`src/rtl/i2c_pkg.sv`:
```
// Shared I2C bit-level definitions: command encodings (common to the bit
// reader and bit writer) and the bit-reader state type.
package i2c_pkg;

    typedef enum logic [1:0] {
        CMD_NONE  = 2'b00,
        READ_DATA = 2'b01,
        READ_ACK  = 2'b10,
        CMD_RSVD  = 2'b11
    } cmd_e;

    typedef enum logic [2:0] {
        IDLE,
        LOW1,
        LOW2,
        HIGH1,
        HIGH2,
        DONE,
        WAIT_REL
    } state_e;

    function automatic logic cmd_valid(input logic [1:0] c);
        return (c == READ_DATA) || (c == READ_ACK);
    endfunction

endpackage

```
`src/rtl/i2c_read_bit_if.sv`:
```
// Command handshake and bus pins of the I2C bit reader. The controller side
// (master) drives command/go and the line readbacks; the reader is the slave.
interface i2c_read_bit_if;
    logic [1:0] command;
    logic       go;
    logic       finish;
    logic       bit_out;
    logic       ack;
    logic       error;
    logic       scl;
    logic       sda;
    logic       scl_in;
    logic       sda_in;

    modport master (
        output command, go, scl_in, sda_in,
        input  finish, bit_out, ack, error, scl, sda
    );

    modport slave (
        input  command, go, scl_in, sda_in,
        output finish, bit_out, ack, error, scl, sda
    );
endinterface

```
`src/rtl/i2c_phase_timer.sv`:
```
// SCL quarter-phase prescaler: phase_done pulses every PHASE_CYCLES cycles,
// restarts on clear and holds its count while freeze is high.
module i2c_phase_timer #(
    parameter int PHASE_CYCLES = 1
) (
    input  logic clock,
    input  logic reset,
    input  logic clear,
    input  logic freeze,
    output logic phase_done
);
    localparam int W = (PHASE_CYCLES > 1) ? $clog2(PHASE_CYCLES) : 1;
    localparam logic [W-1:0] LAST = W'(PHASE_CYCLES - 1);

    logic [W-1:0] cnt;

    assign phase_done = ~freeze & (cnt == LAST);

    always_ff @(posedge clock or posedge reset) begin
        if (reset)
            cnt <= '0;
        else if (clear || phase_done)
            cnt <= '0;
        else if (!freeze)
            cnt <= cnt + 1'b1;
    end
endmodule

```
`src/rtl/i2c_read_bit.sv`:
```
// I2C master bit receiver: one SCL pulse with SDA released, samples SDA twice
// while SCL is high. Optional slave clock stretching via I2C_CLOCK_STRETCH_EN.
module i2c_read_bit
    import i2c_pkg::*;
#(
    parameter int PHASE_CYCLES = 1,
    parameter int STRETCH_MAX  = 255
) (
    input  logic           clock,
    input  logic           reset,
    i2c_read_bit_if.slave  bus
);
    localparam int SW = $clog2(STRETCH_MAX + 2);

    state_e     state_q, state_d;
    logic [1:0] cmd_q, cmd_d;
    logic       a_q, a_d;
    logic       fin_q, fin_d;
    logic       bit_q, bit_d;
    logic       ack_q, ack_d;
    logic       err_q, err_d;
    logic       scl_q, scl_d;
    logic       phase_done;
    logic       stretch_hold;
    logic       timeout;

`ifdef I2C_CLOCK_STRETCH_EN
    logic [SW-1:0] stretch_cnt;

    // Slave holding SCL low during HIGH1 pauses the phase timer.
    assign stretch_hold = (state_q == HIGH1) & ~bus.scl_in;
    assign timeout      = (state_q == HIGH1) & (stretch_cnt > SW'(STRETCH_MAX));

    always_ff @(posedge clock or posedge reset) begin
        if (reset)
            stretch_cnt <= '0;
        else if (state_q != HIGH1)
            stretch_cnt <= '0;
        else if (stretch_hold)
            stretch_cnt <= stretch_cnt + 1'b1;
    end
`else
    logic unused_stretch;

    // scl_in and STRETCH_MAX only feed the stretch logic.
    assign unused_stretch = ^{bus.scl_in, SW'(STRETCH_MAX)};
    assign stretch_hold   = 1'b0;
    assign timeout        = 1'b0;
`endif

    i2c_phase_timer #(.PHASE_CYCLES(PHASE_CYCLES)) u_timer (
        .clock      (clock),
        .reset      (reset),
        .clear      (state_d != state_q),
        .freeze     (stretch_hold),
        .phase_done (phase_done)
    );

    always_ff @(posedge clock or posedge reset) begin
        if (reset) begin
            state_q <= IDLE;
            cmd_q   <= 2'b00;
            a_q     <= 1'b0;
            fin_q   <= 1'b0;
            bit_q   <= 1'b0;
            ack_q   <= 1'b0;
            err_q   <= 1'b0;
            scl_q   <= 1'b1;
        end else begin
            state_q <= state_d;
            cmd_q   <= cmd_d;
            a_q     <= a_d;
            fin_q   <= fin_d;
            bit_q   <= bit_d;
            ack_q   <= ack_d;
            err_q   <= err_d;
            scl_q   <= scl_d;
        end
    end

    always_comb begin
        state_d = state_q;
        cmd_d   = cmd_q;
        a_d     = a_q;
        fin_d   = 1'b0;
        bit_d   = bit_q;
        ack_d   = ack_q;
        err_d   = err_q;
        case (state_q)
            IDLE: if (bus.go && cmd_valid(bus.command)) begin
                cmd_d   = bus.command;
                state_d = LOW1;
            end
            LOW1: if (phase_done) state_d = LOW2;
            LOW2: if (phase_done) state_d = HIGH1;
            HIGH1: begin
                if (timeout) begin
                    fin_d   = 1'b1;
                    bit_d   = 1'b1;
                    ack_d   = 1'b0;
                    err_d   = 1'b1;
                    state_d = DONE;
                end else if (phase_done) begin
                    a_d     = bus.sda_in;
                    state_d = HIGH2;
                end
            end
            HIGH2: if (phase_done) begin
                // A change between the two samples means a START/STOP on the bus.
                fin_d   = 1'b1;
                bit_d   = bus.sda_in;
                ack_d   = (cmd_q == READ_ACK) & ~bus.sda_in;
                err_d   = a_q ^ bus.sda_in;
                state_d = DONE;
            end
            DONE:     state_d = bus.go ? WAIT_REL : IDLE;
            WAIT_REL: if (!bus.go) state_d = IDLE;
            default:  state_d = IDLE;
        endcase
        scl_d = !((state_d == LOW1) || (state_d == LOW2));
    end

    assign bus.finish  = fin_q;
    assign bus.bit_out = bit_q;
    assign bus.ack     = ack_q;
    assign bus.error   = err_q;
    assign bus.scl     = scl_q;
    assign bus.sda     = 1'b1;
endmodule
```
`src/flat_wrapper.sv`:
```
// flat-port wrapper written by rule: the top's interface ports become plain ports
module i2c_read_bit_flat import i2c_pkg::*;
#(
    parameter int PHASE_CYCLES = 1,
    parameter int STRETCH_MAX  = 255
)
  (clock, reset, bus_command, bus_go, bus_scl_in, bus_sda_in, bus_finish, bus_bit_out, bus_ack, bus_error, bus_scl, bus_sda);
  i2c_read_bit_if bus_i ();
  input  logic clock;
  input  logic reset;
  input wire logic [$bits(bus_i.command)-1:0] bus_command;
  input wire logic [$bits(bus_i.go)-1:0] bus_go;
  input wire logic [$bits(bus_i.scl_in)-1:0] bus_scl_in;
  input wire logic [$bits(bus_i.sda_in)-1:0] bus_sda_in;
  output wire logic [$bits(bus_i.finish)-1:0] bus_finish;
  output wire logic [$bits(bus_i.bit_out)-1:0] bus_bit_out;
  output wire logic [$bits(bus_i.ack)-1:0] bus_ack;
  output wire logic [$bits(bus_i.error)-1:0] bus_error;
  output wire logic [$bits(bus_i.scl)-1:0] bus_scl;
  output wire logic [$bits(bus_i.sda)-1:0] bus_sda;
  assign bus_i.command = bus_command;
  assign bus_i.go = bus_go;
  assign bus_i.scl_in = bus_scl_in;
  assign bus_i.sda_in = bus_sda_in;
  assign bus_finish = bus_i.finish;
  assign bus_bit_out = bus_i.bit_out;
  assign bus_ack = bus_i.ack;
  assign bus_error = bus_i.error;
  assign bus_scl = bus_i.scl;
  assign bus_sda = bus_i.sda;
  i2c_read_bit #(.PHASE_CYCLES(PHASE_CYCLES), .STRETCH_MAX(STRETCH_MAX)) u_core (.clock(clock), .reset(reset), .bus(bus_i));
endmodule
```
`config.mk`:
```
export PLATFORM = ihp-sg13g2
export DESIGN_NAME = i2c_read_bit_flat
export DESIGN_NICKNAME = d
export VERILOG_FILES = /design/src/rtl/i2c_pkg.sv /design/src/rtl/i2c_read_bit_if.sv /design/src/rtl/i2c_phase_timer.sv /design/src/rtl/i2c_read_bit.sv /design/src/flat_wrapper.sv
export SDC_FILE = /design/constraint.sdc
export NUM_CORES = 1
export LEC_CHECK = 0
export BUFFER_PORTS_ARGS = -buffer_cell sg13g2_buf_2
export CAP_MARGIN = 30
export CORE_AREA = 30 30 93 96
export CTS_BUF_LIST = sg13g2_buf_8
export CTS_CLUSTER_SIZE = 6
export DETAILED_ROUTE_END_ITERATION = 10
export DIE_AREA = 0 0 123 126
export GPL_ROUTABILITY_DRIVEN = 0
export PLACE_DENSITY = 0.46
export SYNTH_ARGS = -nofsm -noshare
export SYNTH_HDL_FRONTEND = slang
export SYNTH_SLANG_ARGS = --single-unit
export TNS_END_PERCENT = 20
```
`constraint.sdc`:
```
create_clock -name clock -period 2.1 [get_ports clock]
set_input_delay 0.21 -clock clock [delete_from_list [all_inputs] [get_ports clock]]
set_output_delay 0.21 -clock clock [all_outputs]
set_load 0.02 [all_outputs]
```
==> results of run 1 <==
==> registers in the layout, indices dropped and copies added (netlist names) <==
signal / flops
u_core.bus.scl: 1
u_core.bus.error: 1
u_core.bus.finish: 1
u_core.bus.bit_out: 1
u_core.a_q: 1
u_core.bus.ack: 1
u_core.state_q: 3
u_core.cmd_q: 2
==> per-layer routing <==
metal / track usage / up-vias / part of all wire / wire length (um)
Metal4: 0 / 0 / 0.0025 / 4
Metal5: 0 / - / 0 / 0
Metal3: 0.0275 / 4 / 0.53 / 836
Metal2: 0.0338 / 167 / 0.47 / 735
Metal1: - / 208 / - / -
==> power by group through the flow <==
stage / logic, W / clock network (W) / registers [W]
after floorplan: 0.000119 / 0 / 0.000446
after global placement: 0.000188 / 0 / 0.000438
after detailed placement: 0.000189 / 0 / 0.000438
after CTS: 0.000189 / 0.000162 / 0.000437
after global routing: 0.000204 / 0.000169 / 0.000443
final: 0.000184 / 0.000160 / 0.000435
==> cells in the final DEF (no fill, tap or decap), types with 3 or more instances in the layout <==
cell       n
a21oi_1    4
buf_2     10
buf_8      3
dfrbpq_1  11
inv_1      8
mux2_1     4
nand3_1    3
nor2b_1    4
o21ai_1    5
==> synthesized netlist by cell type (2+ instances only) <==
master,count,area share
a21o_1,2,0.027
a21oi_1,4,0.039
dfrbpq_1,11,0.57
inv_1,7,0.040
mux2_1,4,0.077
nand3_1,3,0.029
nor2_1,2,0.015
nor2b_1,4,0.039
o21ai_1,5,0.048
==> area by class of cell <==
type	count	share of cell area
Clock buffer	3	0.0638
Multi-Input combinational cell	33	0.316
Tie cell	1	0.00655
Timing Repair Buffer	11	0.0884
Clock inverter	1	0.00491
Sequential cell	11	0.486
Inverter	7	0.0344
==> worst min path at each step <==
stage | from | end | slack, ns | cells past startpoint
global route | bus_command[0] | u_core.cmd_q[0] | 0.32 | 3
finish | bus_command[0] | u_core.cmd_q[0] | 0.31 | 3
CTS | bus_command[0] | u_core.cmd_q[0] | 0.30 | 3
detailed placement | u_core.bus.bit_out | u_core.bus.bit_out | 0.31 | 1
floorplan | u_core.cmd_q[0] | u_core.cmd_q[0] | 0.30 | 2
global placement | u_core.bus.bit_out | u_core.bus.bit_out | 0.31 | 1
==> stage by stage <==
step / hold slack (ns) / std cells / setup slack, ns
floorplan: 0.299 / 53 / 1.43
global placement: 0.308 / 63 / 1.33
detailed placement: 0.313 / 63 / 1.32
CTS: 0.302 / 67 / 1.36
global route: 0.319 / 67 / 1.32
finish: 0.307 / 67 / 1.36
==> cells by family after synthesis <==
logic type,Yosys count,synth area share
compound gates,11,0.114
xor+xnor,1,0.0154
buf+inv,8,0.0482
flops,11,0.572
mux,4,0.0771
other cells,1,0.00771
simple gates,17,0.166
==> critical path, delay by kind of cell (launching register included) <==
| kind | cells | cell delay (ns) |
|---|---|---|
| DFF | 1 | 0.24 |
| and+or+nand+nor | 2 | 0.20 |
| muxes | 1 | 0.18 |
==> reports/results.txt, run 1 <==
cells on worst reg2reg path - 3
Fill cells - 283
sequential share of the synthesized area - 0.572
synthesized instance count - 53
share of layout cells above drive strength 1 - 0.224
hpwl dp - 1.26 mm
first-pass GRT wire length - 2.42 mm
area of the multi-input gates - 350 um^2
largest fanout on the critical path - 7
sequential power share - 0.558
final setup TNS - 0 ns
Hold WC Path Type - in -> reg
H-tree depth - 1
Fmax - 1360 MHz
DP Area - 1030 um^2
worst skew pair latency - 0.13 ns
Vias - 379
# rows - 17
gr ovfl total - 0
Slowest Stage Delay on Critical Path - 0.24 ns
worst slew pin tran - 0.169 ns
Clock Pin Slew Worst Setup and Hold Paths - 0.03 ns
reg2reg end - u_core.a_q
synthesized area per cell - 17.8 um^2
R2R Path Start - u_core.state_q[0]
Power Total - 0.000780 W
initial antenna violation count - 0
Layout Nets - 75
switching share of total power - 0.236
IO buf count - 10
PostCTS Resize Cnt - 0
# hold bufs at CTS - 0
RSZ-0062 raised after global routing - no
worst setup path end - u_core.a_q
relative slew slack - 0.933
Core Area - 4010 um^2
Ant. Diodes - 0
Primary FF master, synth - dfrbpq_1
Die Span X - 123 um
Num CTS Buffers - 3
r2r setup slk - 1.36 ns
min Tclk post-route - 0.735 ns
skew final - 0.000396 ns
Syn Nets - 60
clk sink count - 11
pins over their slew limit - 0
DRT Pass-1 Iters - 4
fin crit share - 0.350
vias in the first global route - 388
Synth cell types - 20
number of synthesized register bits - 11
deepest clock path buffer count - 2
critical-path cell list - nand2_1 > nor2_1 > mux2_1
global-route usage over all layers - 0.0151
Worst EP required - 2.11 ns
final wirelength - 1.58 mm
drt initial violations - 23
pwr/cell area - 703 nW/um^2
die area - 15500 um^2
worst setup path start - u_core.state_q[0]
Crit-path slowest cell - dfrbpq_1
crit end category - flop
Worst setup SP type - flop
Leak - 184 nW
max-fanout violation count - 0
Hold Vio Cnt, Final - 0
YS warnings - 1
# DRC - 0
tap cells - 0
Post-CTS Setup Repair Bufs - 0
# setup viols final - 0
P_int - 0.000595 W
Die H - 126 um
crit path DAT - 0.75 ns
number of top-level pins - 13
Register Area - 539 um^2
Max-cap violations - 0
clock share of power - 0.206
Synth-to-Final Area Change - 17.7%
antenna-violating nets left - 0
Initial Util - 0.235
status - complete, no violations
type of the worst setup path - reg -> reg
Comb power frac - 0.236
area of the mapped netlist - 942 um^2
Max VDD drop - 0.00193 V
Final Util - 0.276
largest net degree at the start of global routing - 8
post-route cell area - 1110 um^2
Sw Pwr - 0.000184 W
clock root cell - buf_8
drt wl/cell - 23.5 um
routed vias/inst - 5.66
CTS tree - built
No activity file was read; power rests on OpenSTA's default activity.
==> run 2, diff against run 1 <==
Settings changed: ABC_AREA set to 1, PLACE_DENSITY 0.46 to 0.45.
Clock period 2.1 ns to 0.8 ns, I/O delays scaled along.
==> run 2 against run 1 <==
Via count fell by 4.5%; synthesized area is 2.9% lower; first-iteration DRC count fell by 87%; design area increased by 1.6%; clock skew grew 0.0021 ns; critical endpoint is now u_core.cmd_q[0]; largest power group unchanged.
==> reports/results.txt, run 2 <==
status - complete, no violations
Synth cell types - 16 (-20%)
largest net degree at the start of global routing - 7 (-1)
relative slew slack - 0.922 (-0.0105)
DRT Pass-1 Iters - 2 (-2)
# rows - 17 (unchanged)
final setup TNS - 0 ns (unchanged)
H-tree depth - 1 (unchanged)
Largest Register - u_core.state_q
skew final - 0.00251 ns (+0.00211 ns)
max FFs per register - 3 (unchanged)
biggest regs - u_core.state_q (3), u_core.cmd_q (2)
leading area contributor after synthesis - dfrbpq_1
area of the multi-input gates - 321 um^2 (-8.3%)
Comb power frac - 0.257 (+0.021)
crit path DAT - 0.72 ns (-0.03 ns)
largest fanout on the critical path - 6 (-1)
pwr/cell area - 1930 nW/um^2 (+170%)
Slowest Stage Delay on Critical Path - 0.21 ns (-0.03 ns)
most numerous cell in the Yosys netlist - dfrbpq_1
highest-count cells in the layout ignoring fill and taps - 11 x buf_2, 9 x nand2_1, 8 x dfrbpq_1
P_int - 0.00164 W (+180%)
clock share of power - 0.191 (-0.015)
min Tclk post-route - 0.718 ns (-0.0176 ns)
Register Area - 544 um^2 (+1.0%)
area of the mapped netlist - 914 um^2 (-2.9%)
Leak - 185 nW (+0.56%)
max-fanout violation count - 0 (unchanged)
vias in the first global route - 387 (-0.26%)
Placement Setup Slack - 0.0525 ns (-1.27 ns)
Die H - 126 um (unchanged)
number of top-level pins - 13 (unchanged)
tap cells - 0 (unchanged)
PostCTS Resize Cnt - 0 (unchanged)
first-pass GRT wire length - 2.43 mm (+0.29%)
# hold bufs at CTS - 0 (unchanged)
pins over their slew limit - 0 (unchanged)
type of the worst setup path - reg -> reg
Vias - 362 (-4.5%)
share of layout cells above drive strength 1 - 0.366 (+0.142)
clk sink count - 11 (unchanged)
Num CTS Buffers - 3 (unchanged)
number of synthesized register bits - 11 (unchanged)
clock root cell - buf_8
Max-cap violations - 0 (unchanged)
RSZ-0062 raised after global routing - no
worst skew pair latency - 0.13 ns (about the same)
hpwl dp - 1.26 mm (-0.49%)
share of the synthesized area in the top cell type - 0.589 (+0.0170)
Fill cells - 284 (+0.35%)
YS warnings - 1 (unchanged)
sequential power share - 0.552 (-0.006)
Post-CTS Setup Repair Bufs - 0 (unchanged)
Max VDD drop - 0.0178 V (+820%)
synthesized area per cell - 16.6 um^2 (-6.4%)
crit end category - flop
Final Util - 0.281 (+0.00452)
CTS tree - built
gr ovfl total - 0 (unchanged)
Synth area leaders - dfrbpq_1 59%, nand2_1 7.1%, o21ai_1 6.0%
global-route usage over all layers - 0.0148 (-0.000322)
initial antenna violation count - 0 (unchanged)
drt initial violations - 3 (-87%)
fin crit share - 0.897 (+0.547)
switching share of total power - 0.246 (+0.00959)
Primary FF master, synth - dfrbpq_1
final hold slack - 0.109 ns (-0.198 ns)
Initial Util - 0.228 (-0.00679)
Fmax - 1390 MHz (+2.5%)
sequential share of the synthesized area - 0.589 (+0.0170)
CP dominant cell by count - nor2_2
Ant. Diodes - 0 (unchanged)
Sw Pwr - 0.000536 W (+190%)
final wirelength - 1.52 mm (-3.4%)
Layout Nets - 79 (+5.3%)
IO buf count - 10 (unchanged)
most common cell after layout, fill and taps aside - buf_2
Hold WC Path Type - in -> reg
Hold Vio Cnt, Final - 0 (unchanged)
Clock Pin Slew Worst Setup and Hold Paths - 0.03 ns (about the same)
Die Span X - 123 um (unchanged)
Power Total - 0.00218 W (+180%)
critical-path cell list - nor2_2 > nand2_2 > nor2_2 > nand2_1 > o21ai_1
post-route setup slack - 0.0824 ns (-1.28 ns)
Worst setup SP type - flop
# setup viols final - 0 (unchanged)
Core Area - 4010 um^2 (unchanged)
die area - 15500 um^2 (unchanged)
routed vias/inst - 5.10 (-9.9%)
Synth top cells by count - 11 x dfrbpq_1, 9 x nand2_1, 6 x inv_1, 6 x o21ai_1, 4 x nor2_1
Worst EP required - 0.80 ns (-1.31 ns)
deepest clock path buffer count - 2 (unchanged)
Syn Nets - 62 (+3.3%)
Synth-to-Final Area Change - 23.2%
antenna-violating nets left - 0 (unchanged)
drt wl/cell - 21.4 um (-8.9%)
Crit-path slowest cell - dfrbpq_2
# DRC - 0 (unchanged)
worst slew pin tran - 0.195 ns (+0.0264 ns)
synthesized instance count - 55 (+3.8%)
-- run 2: cell types whose count changed after synthesis, sizes merged, moves of 2 or more --
cell   before  now
nor2b       4    1
a21o        2    0
xnor2       0    3
nor2        3    6
a21oi       4    2
mux2        4    0
nand2       2   12
-- run 2: critical path: cells and delay by family (launching register included) --
kind / cells / cell delay [ns]
and+or+nand+nor: 4 / 0.35
DFF: 1 / 0.21
AOI/OAI and AO/OA: 1 / 0.04
-- run 2: area by class of cell --
type | instances | area share
timing repair buffer | 13 | 0.122
inverter | 7 | 0.0354
tie | 1 | 0.00644
sequential | 11 | 0.483
clock buffer | 3 | 0.0628
multi-input combinational | 35 | 0.285
clock inverter | 1 | 0.00483
-- run 2: worst paths after layout --
| path | slack (ns) | cells past startpoint | from | to |
|---|---|---|---|---|
| setup / recovery | 0.08 | 5 | u_core.state_q[0] | u_core.cmd_q[0] |
| hold / removal | 0.11 | 2 | bus_command[0] | u_core.cmd_q[1] |
| setup reg to reg | 0.08 | 5 | u_core.state_q[0] | u_core.cmd_q[0] |
| hold reg to reg | 0.28 | 2 | u_core.bus.error | u_core.bus.error |
| max in group asynchronous | 0.37 | 3 | reset | u_core.bus.finish |
| min in group asynchronous | 0.31 | 2 | reset | u_core.state_q[1] |
-- run 2: power groups by stage --
stage | Sequential [W] | Clock [W] | Combinational (W)
after floorplan | 0.00123 | 0 | 0.000338
after global placement | 0.00120 | 0 | 0.000560
after detailed placement | 0.00120 | 0 | 0.000564
after CTS | 0.00119 | 0.000429 | 0.000567
after global routing | 0.00123 | 0.000442 | 0.000633
final | 0.00120 | 0.000417 | 0.000559
-- run 2: metal layers --
layer,part of all wire,wire (um),global-route usage,vias up
Metal5,0,0,0,-
Metal4,0.0013,2,0,0
Metal3,0.55,836,0.0284,2
Metal2,0.45,683,0.0311,148
Metal1,-,-,-,212
-- run 2: kinds of logic after synthesis --
| group | synth area share |
|---|---|
| xor gates and xnor gates | 0.0476 |
| DFF | 0.589 |
| other | 0.00794 |
| AOI/OAI and AO/OA | 0.0794 |
| and+or+nand+nor | 0.224 |
| buffers and inverters | 0.0516 |
-- run 2: stage by stage --
step	instance area [um^2]	instances
after detailed placement	1040	67
after floorplan	914	55
after global routing	1130	71
after global placement	1040	67
final	1130	71
after CTS	1120	71
==> run 3, diff against run 2 <==
Settings changed: ABC_AREA 1 to unset, PLACE_DENSITY 0.45 to 0.46.
==> run 3 against run 2 <==
Design area unchanged; flip-flop and latch count unchanged; maximum frequency down 2.0%; wire length increased by 5.9%; critical path depth decreased by 2; clock power is 1% lower; register-to-register slack about the same; power is 5.7% lower; final cell count shrank 5.6%; sequential power down 4%; critical path type unchanged; critical endpoint is now u_core.a_q; largest power group unchanged; highest routed layer unchanged.
==> reports/results.txt, run 3 (synthesis results as in run 1) <==
max FFs per register - 3 (unchanged)
gr ovfl total - 0 (unchanged)
Max-cap violations - 0 (unchanged)
pwr/cell area - 1820 nW/um^2 (-5.7%)
DRT Pass-1 Iters - 2 (unchanged)
Power Total - 0.00205 W (-5.7%)
Worst EP required - 0.81 ns (about the same)
Ant. Diodes - 0 (unchanged)
PostCTS Resize Cnt - 0 (unchanged)
first-pass GRT wire length - 2.58 mm (+6.2%)
CTS tree - built
deepest clock path buffer count - 2 (unchanged)
largest fanout on the critical path - 6 (unchanged)
# setup viols final - 0 (unchanged)
drt wl/cell - 24.1 um (+12%)
# DRC - 0 (unchanged)
Fmax - 1370 MHz (-2.0%)
largest net degree at the start of global routing - 8 (+1)
H-tree depth - 1 (unchanged)
# rows - 17 (unchanged)
Hold Vio Cnt, Final - 0 (unchanged)
biggest regs - u_core.state_q (3), u_core.cmd_q (2)
post-route cell area - 1130 um^2 (unchanged)
initial antenna violation count - 0 (unchanged)
global-route usage over all layers - 0.0158 (+0.00103)
Slowest Stage Delay on Critical Path - 0.24 ns (+0.03 ns)
Largest Register - u_core.state_q
RSZ-0062 raised after global routing - no
type of the worst setup path - reg -> reg
antenna-violating nets left - 0 (unchanged)
critical-path cell list - nand2_1 > nor2_1 > mux2_1
Layout Nets - 75 (-5.1%)
# placed instances - 63 (-6.0%)
clk sink count - 11 (unchanged)
status - complete, no violations
final non-filler cell total - 67 (-5.6%)
Initial Util - 0.235 (+0.00679)
Die H - 126 um (unchanged)
highest-count cells in the layout ignoring fill and taps - 10 x buf_2, 10 x dfrbpq_1, 8 x inv_1
Synth-to-Final Area Change - 19.7%
vias in the first global route - 436 (+13%)
fin crit share - 0.916 (+0.0186)
min Tclk post-route - 0.732 ns (+0.0149 ns)
area of the multi-input gates - 350 um^2 (+9.0%)
IO buf count - 10 (unchanged)
die area - 15500 um^2 (unchanged)
Worst setup SP type - flop
Fill cells - 280 (-1.4%)
crit path DAT - 0.74 ns (+0.02 ns)
Crit-path slowest cell - dfrbpq_1
Post-CTS Setup Repair Bufs - 0 (unchanged)
Core Area - 4010 um^2 (unchanged)
clock root cell - buf_8
# hold bufs at CTS - 0 (unchanged)
Die Span X - 123 um (unchanged)
share of layout cells above drive strength 1 - 0.254 (-0.112)
worst slew pin tran - 0.178 ns (-0.0178 ns)
hpwl dp - 1.29 mm (+2.4%)
Clock Pin Slew Worst Setup and Hold Paths - 0.03 ns (about the same)
tap cells - 0 (unchanged)
Hold WC Path Type - in -> reg
Register Area - 541 um^2 (-0.67%)
drt initial violations - 19 (+16)
max-fanout violation count - 0 (unchanged)
Leak - 185 nW (+0.22%)
Num CTS Buffers - 3 (unchanged)
skew final - 0.000803 ns (-0.00171 ns)
crit end category - flop
worst skew pair latency - 0.12 ns (about the same)
Max VDD drop - 0.00484 V (-73%)
final setup TNS - 0 ns (unchanged)
CP delay by family, top - flip-flops
DP Area - 1050 um^2 (+0.52%)
Critical path buffers and inverters - 0 (unchanged)
routed vias/inst - 5.39 (+5.7%)
number of top-level pins - 13 (unchanged)
final wirelength - 1.61 mm (+5.9%)
Vias - 361 (-0.28%)
relative slew slack - 0.929 (+0.00710)
pins over their slew limit - 0 (unchanged)
==> run 3: changes by cell type in the layout (fill, tap and decap cells not counted), moves of 3 or more <==
cell / before / now
xnor2_1: 3 / 0
nand2_1: 9 / 1
nor2b_1: 1 / 4
mux2_1: 0 / 4
==> run 3: where the power goes <==
group	total, W	internal, W	switching [W]
registers	0.00115	0.00104	0.000113
clock network	0.000413	0.000280	0.000133
logic	0.000491	0.000254	0.000236
==> run 3: per-stage QoR <==
step                      utilization  hold WS, ns  setup slack, ns
after detailed placement        0.262        0.303           0.0434
after CTS                       0.281        0.172           0.0343
after global placement          0.262        0.302           0.0678
after global routing            0.281        0.192           0.0104
final                           0.281        0.176           0.0676
after floorplan                     -        0.207            0.132
==> run 3: final cells by class <==
type	count	area share
Multi-Input combinational cell	33	0.311
Sequential cell	11	0.480
Inverter	7	0.0338
Tie cell	1	0.00644
Timing Repair Buffer	11	0.101
Clock buffer	3	0.0628
Clock inverter	1	0.00483
==> run 3: per-layer routing <==
layer   global-route usage  vias to the layer above  wire, um
Metal5                   0                        -         0
Metal4                   0                        0         2
Metal3              0.0286                        2       816
Metal2              0.0356                      151       794
Metal1                   -                      208         -
==> run 3: final timing paths <==
check                                   start            endpoint  slack [ns]  cells after the start
max in group asynchronous               reset      u_core.bus.ack        0.39                      3
setup reg to reg            u_core.state_q[1]          u_core.a_q        0.07                      3
min in group asynchronous               reset  u_core.bus.bit_out        0.30                      2
hold reg to reg            u_core.bus.bit_out  u_core.bus.bit_out        0.31                      1
setup / recovery            u_core.state_q[1]          u_core.a_q        0.07                      3
hold / removal                 bus_command[0]     u_core.cmd_q[0]        0.18                      3
==> run 3: tightest hold or removal path: stages <==
cell,delay [ns]
buf_2,0.07
o21ai_1,0.06
nand3_1,0.04
